===== src/rtl/uart_pkg.sv =====
// Shared UART definitions: receiver state encoding, oversampling points and the
// baud-divisor limit helper used by the tick generators.
package uart_pkg;

    typedef enum logic [2:0] {
        IDLE   = 3'd0,
        START  = 3'd1,
        DATA   = 3'd2,
        STOP   = 3'd3,
        PARITY = 3'd4
    } rx_state_t;

    localparam int unsigned OVERSAMPLE  = 16;
    localparam logic [3:0]  MID_SAMPLE  = 4'd7;
    localparam logic [3:0]  LAST_SAMPLE = 4'(OVERSAMPLE - 1);

    // A divisor of zero behaves like one: a tick on every cycle.
    function automatic logic [15:0] brd_limit(input logic [15:0] brd);
        return (brd == 16'd0) ? 16'd0 : brd - 16'd1;
    endfunction

endpackage


===== src/rtl/uart_rx_tick_gen.sv =====
// Oversampling tick enable: one-cycle pulse every brd clk cycles, shared with the
// transmit side. A new divisor is picked up only when the counter wraps.
module uart_rx_tick_gen
    import uart_pkg::*;
(
    input  logic        clk,
    input  logic        reset,
    input  logic [15:0] brd,
    output logic        tick
);

    logic [15:0] div_cnt;
    logic [15:0] div_lim;

    assign tick = (div_cnt == div_lim);

    always_ff @(posedge clk) begin
        if (reset) begin
            div_cnt <= 16'd0;
            div_lim <= brd_limit(brd);
        end else if (tick) begin
            div_cnt <= 16'd0;
            div_lim <= brd_limit(brd);
        end else begin
            div_cnt <= div_cnt + 16'd1;
        end
    end

endmodule


===== src/rtl/uart_rx_core.sv =====
// UART receiver: 16x oversampled, 8N1 LSB first, valid/ready byte output.
// Define UART_RX_PARITY_EN to add a parity bit (parity_odd / parity_err ports).
//
// state  | meaning
// IDLE   | waiting for a 1->0 edge on the synchronised line
// START  | counting to mid start bit; line high there is a false start
// DATA   | sampling data bits at sample count 15, LSB first
// PARITY | sampling the parity bit (UART_RX_PARITY_EN only)
// STOP   | sampling the stop bit, then deliver or flag frame error
module uart_rx_core
    import uart_pkg::*;
#(
    parameter int DATA_BITS = 8
)
(
    input  logic                 clk,
    input  logic                 reset,
    input  logic [15:0]          brd,
    input  logic                 rx_in,
    input  logic                 rx_ready,
`ifdef UART_RX_PARITY_EN
    input  logic                 parity_odd,
    output logic                 parity_err,
`endif
    output logic [DATA_BITS-1:0] rx_data,
    output logic                 rx_valid,
    output logic                 frame_err,
    output logic                 overrun,
    output logic                 rx_busy
);

    localparam logic [2:0] LAST_BIT = 3'(DATA_BITS - 1);

    rx_state_t            state, state_nx;
    logic                 tick;
    logic                 rx_meta, rx_sync, rx_prev;
    logic [3:0]           samp_cnt;
    logic [2:0]           bit_cnt;
    logic [DATA_BITS-1:0] shreg;
    logic                 mid_pt, end_pt;
    logic                 shift_en, stop_smp;

    uart_rx_tick_gen u_tick_gen (
        .clk   (clk),
        .reset (reset),
        .brd   (brd),
        .tick  (tick)
    );

    assign mid_pt = tick && (samp_cnt == MID_SAMPLE);
    assign end_pt = tick && (samp_cnt == LAST_SAMPLE);

    always_ff @(posedge clk) begin
        if (reset) state <= IDLE;
        else       state <= state_nx;
    end

    always_comb begin
        state_nx = state;
        unique case (state)
            IDLE:  if (rx_prev && !rx_sync) state_nx = START;
            START: if (mid_pt) state_nx = rx_sync ? IDLE : DATA;
            DATA: begin
                if (end_pt && (bit_cnt == LAST_BIT)) begin
`ifdef UART_RX_PARITY_EN
                    state_nx = PARITY;
`else
                    state_nx = STOP;
`endif
                end
            end
`ifdef UART_RX_PARITY_EN
            PARITY: if (end_pt) state_nx = STOP;
`endif
            STOP:  if (end_pt) state_nx = IDLE;
            default: state_nx = IDLE;
        endcase
    end

    always_comb begin
        shift_en = (state == DATA) && end_pt;
        stop_smp = (state == STOP) && end_pt;
        rx_busy  = (state != IDLE);
    end

    // Sample counter restarts on every state change so each state counts from 0.
    always_ff @(posedge clk) begin
        if (reset) begin
            rx_meta  <= 1'b1;
            rx_sync  <= 1'b1;
            rx_prev  <= 1'b1;
            samp_cnt <= 4'd0;
            bit_cnt  <= 3'd0;
            shreg    <= '0;
        end else begin
            rx_meta <= rx_in;
            rx_sync <= rx_meta;
            rx_prev <= rx_sync;
            if (state_nx != state) samp_cnt <= 4'd0;
            else if (tick)         samp_cnt <= samp_cnt + 4'd1;
            if (state == IDLE)     bit_cnt <= 3'd0;
            else if (shift_en)     bit_cnt <= bit_cnt + 3'd1;
            if (shift_en)          shreg <= {rx_sync, shreg[DATA_BITS-1:1]};
        end
    end

    // A completed byte is dropped, not queued, when the holding register is still full.
    always_ff @(posedge clk) begin
        if (reset) begin
            rx_data   <= '0;
            rx_valid  <= 1'b0;
            frame_err <= 1'b0;
            overrun   <= 1'b0;
        end else begin
            frame_err <= stop_smp && !rx_sync;
            overrun   <= stop_smp && rx_sync && rx_valid && !rx_ready;
            if (stop_smp && rx_sync && (!rx_valid || rx_ready)) begin
                rx_data  <= shreg;
                rx_valid <= 1'b1;
            end else if (rx_valid && rx_ready) begin
                rx_valid <= 1'b0;
            end
        end
    end

`ifdef UART_RX_PARITY_EN
    logic par_acc, par_bad, par_smp;

    assign par_smp = (state == PARITY) && end_pt;

    always_ff @(posedge clk) begin
        if (reset) begin
            par_acc    <= 1'b0;
            par_bad    <= 1'b0;
            parity_err <= 1'b0;
        end else begin
            if (state == IDLE) par_acc <= 1'b0;
            else if (shift_en) par_acc <= par_acc ^ rx_sync;
            if (par_smp)       par_bad <= rx_sync != (par_acc ^ parity_odd);
            parity_err <= stop_smp && par_bad;
        end
    end
`endif

endmodule


===== config.mk =====
export PLATFORM = asap7
export DESIGN_NAME = uart_rx_core
export DESIGN_NICKNAME = d
export VERILOG_FILES = /design/src/rtl/uart_pkg.sv /design/src/rtl/uart_rx_tick_gen.sv /design/src/rtl/uart_rx_core.sv
export SDC_FILE = /design/constraint.sdc
export NUM_CORES = 1
export LEC_CHECK = 0
export BUFFER_PORTS_ARGS = -buffer_cell BUFx2_ASAP7_75t_R
export CORE_AREA = 1 1 9.6 18.3
export CORNER = BC
export DETAILED_ROUTE_END_ITERATION = 7
export DIE_AREA = 0 0 10.6 19.3
export PLACE_DENSITY = 0.58
export SLEW_MARGIN = 15
export SYNTH_ARGS = -nofsm -noshare
export SYNTH_HDL_FRONTEND = slang
export SYNTH_SLANG_ARGS = --single-unit

===== constraint.sdc =====
# times in ps, capacitances in fF
create_clock -name clk -period 500 [get_ports clk]
set_clock_uncertainty 10 [all_clocks]
set_input_delay 75 -clock clk [delete_from_list [all_inputs] [get_ports clk]]
set_output_delay 75 -clock clk [all_outputs]
set_load 2 [all_outputs]

==> results of run 1 <==
-- stage by stage --
step | hold WS [ps] | util [%] | setup slack (ps) | instances
2_1_floorplan | 20.4 | - | 214 | 299
3_3_place_gp | 21.1 | 32.8 | 187 | 441
3_5_place_dp | 21.1 | 32.8 | 182 | 441
4_1_cts | 21.7 | 34.0 | 183 | 457
5_1_grt | 22.5 | 34.0 | 172 | 457
6_report | 21.7 | 34.0 | 184 | 457
-- layout by cell type (no fill, tap or decap) --
cell      netlist  final
AOI21x1         1      1
AND2x4          1      1
INVx3           0      2
BUFx3           4      1
OR4x1           6      6
OR3x2           1      1
NAND2x1        22     22
INVx1          28     28
OR3x1          11     11
OR4x2           1      1
AO221x1         1      1
OAI21x1        13     13
OR5x1          10     10
OR2x2           7      7
BUFx2          10     34
OA31x2          1      1
OR3x4           2      2
AO21x1         12     12
AND4x1          4      4
NOR2x1          2      2
OA21x2          2      2
AND2x2         12     12
OA211x2        18     18
OAI22x1        15     15
OR2x4           1      1
AND3x1         14     14
AOI211x1        1      1
DFFHQNx1       63     63
NOR3x1          3      3
XOR2x2         31     31
BUFx12          0      2
BUFx4           0      9
-- sequential cells by signal, indices dropped and copies added (netlist names), 2 cells and up --
name and cells:
u_tick_gen.div_cnt 16, u_tick_gen.div_lim 16, rx_data 8, shreg 8, samp_cnt 4, bit_cnt 3, state 2
-- layer usage --
| metal | part of all wire [%] | vias up | global-route usage (%) |
|---|---|---|---|
| M1 | - | 1094 | - |
| M7 | 0 | - | 0 |
| M4 | 6.4 | 17 | 2.18 |
| M5 | 2.8 | 0 | 1.67 |
| M3 | 57 | 69 | 10.2 |
| M2 | 34 | 1366 | 7.41 |
| M6 | 0 | 0 | 0 |
-- cells by family after synthesis --
| group | Yosys count | share of synthesized area [%] |
|---|---|---|
| buffers and inverters | 44 | 6.03 |
| AOI/OAI and AO/OA | 64 | 17.9 |
| xor gates and xnor gates | 31 | 11.6 |
| DFF | 63 | 42.7 |
| and+or+nand+nor | 97 | 21.8 |
-- final timing paths --
| check | startpoint | to | slack [ps] | cells past startpoint |
|---|---|---|---|---|
| max | u_tick_gen.div_cnt[0]$_SDFF_PP0_ | u_tick_gen.div_lim[4]$_SDFFCE_PP0P_ | 184 | 7 |
| min | rx_meta$_SDFF_PP1_ | rx_sync$_SDFF_PP1_ | 22 | 1 |
| max reg2reg | u_tick_gen.div_cnt[0]$_SDFF_PP0_ | u_tick_gen.div_lim[4]$_SDFFCE_PP0P_ | 184 | 7 |
| min reg2reg | rx_meta$_SDFF_PP1_ | rx_sync$_SDFF_PP1_ | 22 | 1 |
-- Yosys cell counts (2+ instances only) --
master,instances,area share [%]
AND3x1,14,2.8
NOR3x1,3,1.1
BUFx3,4,0.81
XOR2x2,31,12
OA211x2,18,4.9
NOR2x1,2,0.41
OAI22x1,15,5.1
OAI21x1,13,3.5
NAND2x1,22,4.5
BUFx6f,2,0.68
OR4x1,6,1.4
AO21x1,12,2.4
OA21x2,2,0.47
OR2x2,7,1.4
OR3x4,2,0.61
OR5x1,10,2.7
DFFHQNx1,63,43
AND2x2,12,2.4
OR3x1,11,2.2
BUFx2,10,1.7
AND4x1,4,0.95
INVx1,28,2.8
-- worst max-delay path, delay by kind of cell, from the launching register on --
family	cells	cell delay (ps)
buffers and inverters	1	35
AO/OA/AOI/OAI	3	92
XOR/XNOR	1	28
flip-flops	1	53
AND/OR/NAND/NOR	2	79
-- power by group through the flow --
| stage | combinational [mW] | clock (mW) | sequential, mW |
|---|---|---|---|
| floorplan | 0.0297 | 0 | 0.208 |
| global placement | 0.0359 | 0 | 0.209 |
| detailed placement | 0.0362 | 0 | 0.209 |
| CTS | 0.0362 | 0.150 | 0.203 |
| global route | 0.0375 | 0.155 | 0.203 |
| finish | 0.0361 | 0.147 | 0.203 |
-- cell type report --
| class | instances | share of cell area [%] |
|---|---|---|
| inverters | 28 | 2.48 |
| clock buffers | 14 | 3.25 |
| well taps | 126 | 7.44 |
| flip-flops and latches | 63 | 37.2 |
| multi-input cells | 192 | 44.6 |
| repair buffers | 32 | 4.75 |
| clock inverters | 2 | 0.295 |
==> results.yml, run 1 <==
placed_design:
  placed_cell_area_um2: 47.7
  hpwl_um: 545
  numPortBuffers: 31
  place_congestion: 0.543
sta:
  hold_viol: 0
  finalSetupViolations: 0
  worstMarginPinSlew_ps: 129
  finalSetupTns_ps: 0
  slew_headroom_pct: 59.8
  period_needed_ps: 316
  rsz0062_at_grt: "no"
  period_share_pct: 63.3
  max_freq_mhz: 3160
  maxSlewViolCount: 0
critical_path:
  crit_type: "register to register"
  crit_chain: "XOR2x2 > OR4x1 > OR5x1 > OAI21x1 > BUFx3 > OAI21x1 > OAI22x1"
  max_stage_delay_ps: 55
  worst_path_most_repeated_cell: "OAI21x1"
  cp-start-kind: "register"
  critical_path_required_ps: 523
  cpMaxStageDelayCell: "OR5x1"
  end_kind: "register"
  crit_fanout: 17
  cp.arrival_ps: 339
routing:
  routed_wirelength_um: 686
  wl_m2_um: 230
  num_vias: 2546
  dr_wl_m4_um: 44
  first_iter_violations: 38
  firstDrtPassIters: 3
  drc: 0
  wire_per_inst_um: 1.50
  ant_nets: 0
  routed-wl-m3_um: 392
  vias_per_cell: 5.57
clock_tree:
  cts-root-buf: "BUFx4"
  cts_resized: 0
  clk_pin_slew_ps: 15
  clock-sinks: 63
  cts_setup_buffers: 0
  cts_tree: "built"
  cts-htree-levels: 3
  cts.path.max_buffers: 2
  cts_buffers: 9
  hold_buffers: 0
  clk_latency_ps: 46
power:
  power.share.switching_pct: 23.3
  fin_total_pwr_uw: 386
  switching_power_uw: 90.1
  power_frac_seq_pct: 52.6
  pwr_density_cell_mw_per_mm2: 7810
  peakVddDrop_mv: 1.53
  pwr-share-comb_pct: 9.4
  clock_power_share_pct: 38.1
  p_leak_nw: 29.8
  p_int_uw: 296
die:
  io_pins: 32
  dieArea_um2: 205
  num_rows: 63
  core-area_um2: 145
  die_w_um: 10.6
  start_util_pct: 29.6
  die_h_um: 19.3
global_routing:
  groute.usage.overall_pct: 4.43
  grt.overflow.total: 0
  grt_pass1_wl_um: 1150
  grt_pass1_vias: 2616
  grt_max_degree: 28
yosys:
  ys_ff_latch: 63
  synth_top_flop_cell: "DFFHQNx1"
  syn_area_per_cell_um2: 0.144
  synthCells: 299
  ys_types: 30
  synth_area_um2: 43.0
  async_flop_share_pct: 0
  synth.net_count: 319
  yosysSeqAreaShare_pct: 42.7
  ys_warn_count: 1
layout:
  fin_nets: 346
  seq_area_um2: 18.4
  multi_input_area_um2: 22.0
  syn2layout_area_growth_pct: 14.9
  nFillCells: 666
  design_area_um2: 49.4
  diodes: 0
  drive_above_1_share_pct: 37.8
flow_run:
  maxCapViolations: 0
min_path:
  worstHoldPathType: "register to register"
status:
  status: "finished, final reports clean"
(Power assumes the default switching activity.)
==> run 2, diff against run 1 <==
clock period = 326 ps   (was 500 ps; I/O delays follow)
==> run 2 against run 1 <==
- die area unchanged
- worst setup slack worse by 140 ps
- flip-flop and latch count is the same
- power is 51% higher
- sequential share of layout area down 0.27 points
- combinational power grew 55%
- final area is 0.74% higher
- clock power up 48%
- critical path depth decreased by 1
- routed wire length is 1.2% lower
- register-to-register slack got worse by 140 ps
- critical path type unchanged
==> results.yml, run 2 (synthesized netlist as in run 1, its figures left out) <==
critical_path:
  r2r_start: "u_tick_gen.div_cnt[0]$_SDFF_PP0_"
  cpMaxStageDelayCell: "DFFHQNx1"
  worst_path_most_repeated_cell: "OR5x1"
  r2r_slack_ps: 47
  cp-start-kind: "register"
  timing.rr.end: "u_tick_gen.div_cnt[15]$_SDFF_PP0_"
  crit_fanout: 6
  crit_type: "register to register"
  cp.arrival_ps: 308
  max_stage_delay_ps: 53
  critical_path_required_ps: 355
  crit_chain: "OR5x1 > OR5x1 > OR5x1 > OR3x1 > XOR2x2 > AND2x4"
  reg2regPathDepth: 6
  end_kind: "register"
routing:
  vias_per_cell: 5.61
  routed_wirelength_um: 678
  wire_per_inst_um: 1.47
  firstDrtPassIters: 3
  drc: 0
  num_vias: 2594
  ant_nets: 0
  first_iter_violations: 54
die:
  num_rows: 63
  die_h_um: 19.3
  io_pins: 32
  dieArea_um2: 205
  die_w_um: 10.6
  core-area_um2: 145
  start_util_pct: 29.6
global_routing:
  groute.usage.overall_pct: 4.27
  grt_max_degree: 20
  grt_pass1_vias: 2631
  grt_pass1_wl_um: 1130
  grt.overflow.total: 0
sta:
  finalSetupTns_ps: 0
  worstMarginPinSlew_ps: 72.8
  maxSlewViolCount: 0
  max_freq_mhz: 3580
  period_share_pct: 85.7
  rsz0062_at_grt: "no"
  finalSetupViolations: 0
  slew_headroom_pct: 77.3
  period_needed_ps: 279
  hold_viol: 0
placed_design:
  placed_cell_area_um2: 48.1
  hpwl_um: 529
  numPortBuffers: 31
  place_congestion: 0.552
layout:
  final_core_util_pct: 34.3
  syn2layout_area_growth_pct: 15.7
  design_area_um2: 49.8
  fin_nets: 351
  layout_common_cells: "DFFHQNx1, BUFx2, XOR2x2, INVx1, NAND2x1"
  drive_above_1_share_pct: 38.7
  diodes: 0
  layout_commonest_cell: "DFFHQNx1"
  reg.largest.list: "u_tick_gen.div_cnt (16), u_tick_gen.div_lim (16)"
clock_tree:
  clock-sinks: 63
  cts_tree: "built"
  clk_latency_ps: 46
  cts_resized: 0
  cts_setup_buffers: 0
  clk_pin_slew_ps: 15
  cts-htree-levels: 3
  cts_buffers: 9
  hold_buffers: 0
  cts.path.max_buffers: 2
  cts-root-buf: "BUFx4"
power:
  pwr_density_cell_mw_per_mm2: 11700
  peakVddDrop_mv: 2.48
  fin_total_pwr_uw: 584
  p_leak_nw: 30.3
status:
  status: "finished, final reports clean"
min_path:
  hold_end: "u_tick_gen.div_lim[0]$_SDFFCE_PP0P_"
  worstHoldPathType: "primary input to register"
  worstHoldStart: "brd[0]"
  hold_path_depth: 2
flow_run:
  maxCapViolations: 0
==> run 2: per-stage QoR <==
step / worst slack (ps) / cells / hold WS [ps]
after floorplan: 56.7 / 299 / 20.4
after global placement: 45.2 / 446 / 20.8
after detailed placement: 44.2 / 446 / 20.8
after CTS: 48.3 / 462 / 2.98
after global routing: 41.9 / 462 / 1.52
final: 46.5 / 462 / 3.78
==> run 2: worst max-delay path by stage <==
stage | startpoint | end | cells past startpoint
3_5_place_dp | u_tick_gen.div_cnt[0]$_SDFF_PP0_ | u_tick_gen.div_cnt[15]$_SDFF_PP0_ | 6
5_1_grt | u_tick_gen.div_cnt[0]$_SDFF_PP0_ | u_tick_gen.div_cnt[15]$_SDFF_PP0_ | 6
6_report | u_tick_gen.div_cnt[0]$_SDFF_PP0_ | u_tick_gen.div_cnt[15]$_SDFF_PP0_ | 6
2_1_floorplan | u_tick_gen.div_cnt[0]$_SDFF_PP0_ | u_tick_gen.div_cnt[15]$_SDFF_PP0_ | 6
3_3_place_gp | brd[3] | u_tick_gen.div_lim[13]$_SDFFCE_PP0P_ | 7
4_1_cts | u_tick_gen.div_cnt[0]$_SDFF_PP0_ | u_tick_gen.div_cnt[15]$_SDFF_PP0_ | 6
==> run 2: power breakdown <==
part           total (mW)  internal [mW]  switching [mW]  leakage [nW]
sequential          0.311          0.301         0.00996          10.1
clock               0.217          0.112           0.106          1.27
combinational      0.0560         0.0319          0.0242          18.9
total               0.584          0.444           0.140          30.3
==> run 2: routing by layer <==
metal | routed length, um | part of all wire, % | track usage [%]
M2 | 236 | 35 | 7.31
M4 | 43 | 6.3 | 2.00
M3 | 384 | 57 | 9.80
M6 | 0 | 0 | 0
M7 | 0 | 0 | 0
M5 | 14 | 2.1 | 1.53
==> run 2: cell type report <==
| type | instances | area (um2) |
|---|---|---|
| inverters | 28 | 1.22 |
| clock inverters | 2 | 0.146 |
| clock buffers | 14 | 1.53 |
| multi-input cells | 192 | 22.0 |
| flip-flops and latches | 63 | 18.4 |
| fillers | 680 | 95.4 |
| well taps | 126 | 3.67 |
| repair buffers | 37 | 2.78 |
==> run 2: worst max-delay path: cells and delay by family, from the launching register on <==
kind,cells,cell delay (ps)
and+or+nand+nor,5,181
DFF,1,53
xor gates and xnor gates,1,27
==> run 3, diff against run 2 <==
clock period = 350 ps   (was 326 ps; I/O delays follow)
==> run 3 against run 2 <==
- worst setup slack improved by 8.3 ps
- clock power rose by 7%
- register-to-register slack improved by 8 ps
- clock-buffer cell count rose by 1
- sequential power fell by 6.8%
- utilization rose by 0.13 points
- power fell by 1.9%
- critical path type unchanged
- highest routed layer unchanged
==> results.yml, run 3 (synthesized netlist as in run 1, its figures left out) <==
status:
  status: "finished, final reports clean"
global_routing:
  m3_usage_pct: 10.1
  grt_max_degree: 26
  busiest_layer: "M3"
  grt_pass1_vias: 2630
  use_m2_pct: 7.57
  grt_pass1_wl_um: 1140
  grt.overflow.total: 0
  groute.usage.overall_pct: 4.41
  grt_use_m4_pct: 1.90
power:
  pwr_density_cell_mw_per_mm2: 11500
  clock_power_share_pct: 40.4
  power.share.switching_pct: 22.6
  switching_power_uw: 129
  peakVddDrop_mv: 2.40
  power_frac_seq_pct: 50.5
  fin_total_pwr_uw: 573
  p_leak_nw: 30.6
  p_int_uw: 444
  pwr-share-comb_pct: 9.1
routing:
  firstDrtPassIters: 4
  wl_m2_um: 242
  drc: 0
  routed-wl-m3_um: 376
  vias_per_cell: 5.66
  first_iter_violations: 101
  ant_nets: 0
  num_vias: 2608
  wire_per_inst_um: 1.48
  dr_wl_m4_um: 45
  routed_wirelength_um: 681
die:
  num_rows: 63
  core-area_um2: 145
  die_h_um: 19.3
  start_util_pct: 29.6
  die_w_um: 10.6
  io_pins: 32
  dieArea_um2: 205
critical_path:
  crit_fanout: 14
  r2r_slack_ps: 55
  critical_path_required_ps: 373
  startpoint: "u_tick_gen.div_cnt[0]$_SDFF_PP0_"
  timing.rr.end: "u_tick_gen.div_lim[5]$_SDFFCE_PP0P_"
  cp.arrival_ps: 318
  crit_type: "register to register"
  cp-start-kind: "register"
  reg2regPathDepth: 7
  end_kind: "register"
  r2r_start: "u_tick_gen.div_cnt[0]$_SDFF_PP0_"
layout:
  drive_above_1_share_pct: 38.5
  syn2layout_area_growth_pct: 16.2
  final_core_util_pct: 34.4
  nFillCells: 669
  final_cells: 461
  diodes: 0
  design_area_um2: 50.0
  layout_common_cells: "DFFHQNx1, BUFx2, XOR2x2, INVx1, NAND2x1"
  multi_input_area_um2: 22.0
  seq_area_um2: 18.4
  layout_commonest_cell: "DFFHQNx1"
  reg.largest.list: "u_tick_gen.div_cnt (16), u_tick_gen.div_lim (16)"
  fin_nets: 350
placed_design:
  placed_cell_area_um2: 48.0
  post-place-ws_ps: 60.7
  hpwl_um: 537
  numPortBuffers: 31
  placedCellCount: 445
  place_congestion: 0.540
clock_tree:
  cts-root-buf: "BUFx4"
  clk_pin_slew_ps: 16
  cts_buffers: 9
  cts.path.max_buffers: 2
  cts_resized: 0
  cts_tree: "built"
  cts-htree-levels: 3
  clock-sinks: 63
  cts_setup_buffers: 0
  hold_buffers: 0
  clk_latency_ps: 46
sta:
  whs_ps: 7.01
  slew_headroom_pct: 66.8
  max_freq_mhz: 3390
  setup_ws_ps: 54.9
  finalSetupViolations: 0
  hold_viol: 0
  finalSetupTns_ps: 0
  worstMarginPinSlew_ps: 106
  rsz0062_at_grt: "no"
  period_needed_ps: 295
  period_share_pct: 84.3
  maxSlewViolCount: 0
min_path:
  hold_path_depth: 2
  hold_end: "u_tick_gen.div_lim[0]$_SDFFCE_PP0P_"
  worstHoldPathType: "primary input to register"
  worstHoldStart: "brd[0]"
flow_run:
  maxCapViolations: 0
==> run 3: cell count changes in the layout (fill, tap and decap cells not counted) <==
| cell | change |
|---|---|
| INVx3 | -1 |
| BUFx4f | -1 |
| BUFx12 | +2 |
| BUFx3 | -1 |
==> run 3: critical path: stages (launching register included) <==
cell	delay [ps]
DFFHQNx1	54
XOR2x2	28
OR4x1	24
OR5x1	30
BUFx3	23
OAI21x1	33
OAI21x1	53
OAI22x1	21
==> run 3: cell type report <==
cell class	count	area share, %
multi-input cells	192	44.1
flip-flops and latches	63	36.8
well taps	126	7.35
repair buffers	36	5.40
clock buffers	15	3.76
inverters	28	2.45
clock inverters	1	0.146
==> run 3: routing by layer <==
| layer | up-vias | share of wire [%] |
|---|---|---|
| M1 | 1102 | - |
| M2 | 1382 | 36 |
| M3 | 105 | 55 |
| M4 | 19 | 6.6 |
| M5 | 0 | 2.5 |
| M6 | 0 | 0 |
| M7 | - | 0 |
==> run 3: worst max path at each step <==
stage / end / slack [ps] / cells after the start
after detailed placement: u_tick_gen.div_lim[0]$_SDFFCE_PP0P_ / 61 / 7
after floorplan: u_tick_gen.div_cnt[15]$_SDFF_PP0_ / 81 / 6
after CTS: u_tick_gen.div_lim[5]$_SDFFCE_PP0P_ / 55 / 7
after global routing: u_tick_gen.div_lim[7]$_SDFFCE_PP0P_ / 43 / 7
after global placement: u_tick_gen.div_lim[13]$_SDFFCE_PP0P_ / 64 / 7
final: u_tick_gen.div_lim[5]$_SDFFCE_PP0P_ / 55 / 7
==> run 3: power by group through the flow <==
| stage | clock network, mW | logic [mW] | registers, mW |
|---|---|---|---|
| 2_1_floorplan | 0 | 0.0425 | 0.297 |
| 3_3_place_gp | 0 | 0.0519 | 0.299 |
| 3_5_place_dp | 0 | 0.0523 | 0.299 |
| 4_1_cts | 0.234 | 0.0524 | 0.290 |
| 5_1_grt | 0.242 | 0.0542 | 0.290 |
| 6_report | 0.232 | 0.0520 | 0.290 |
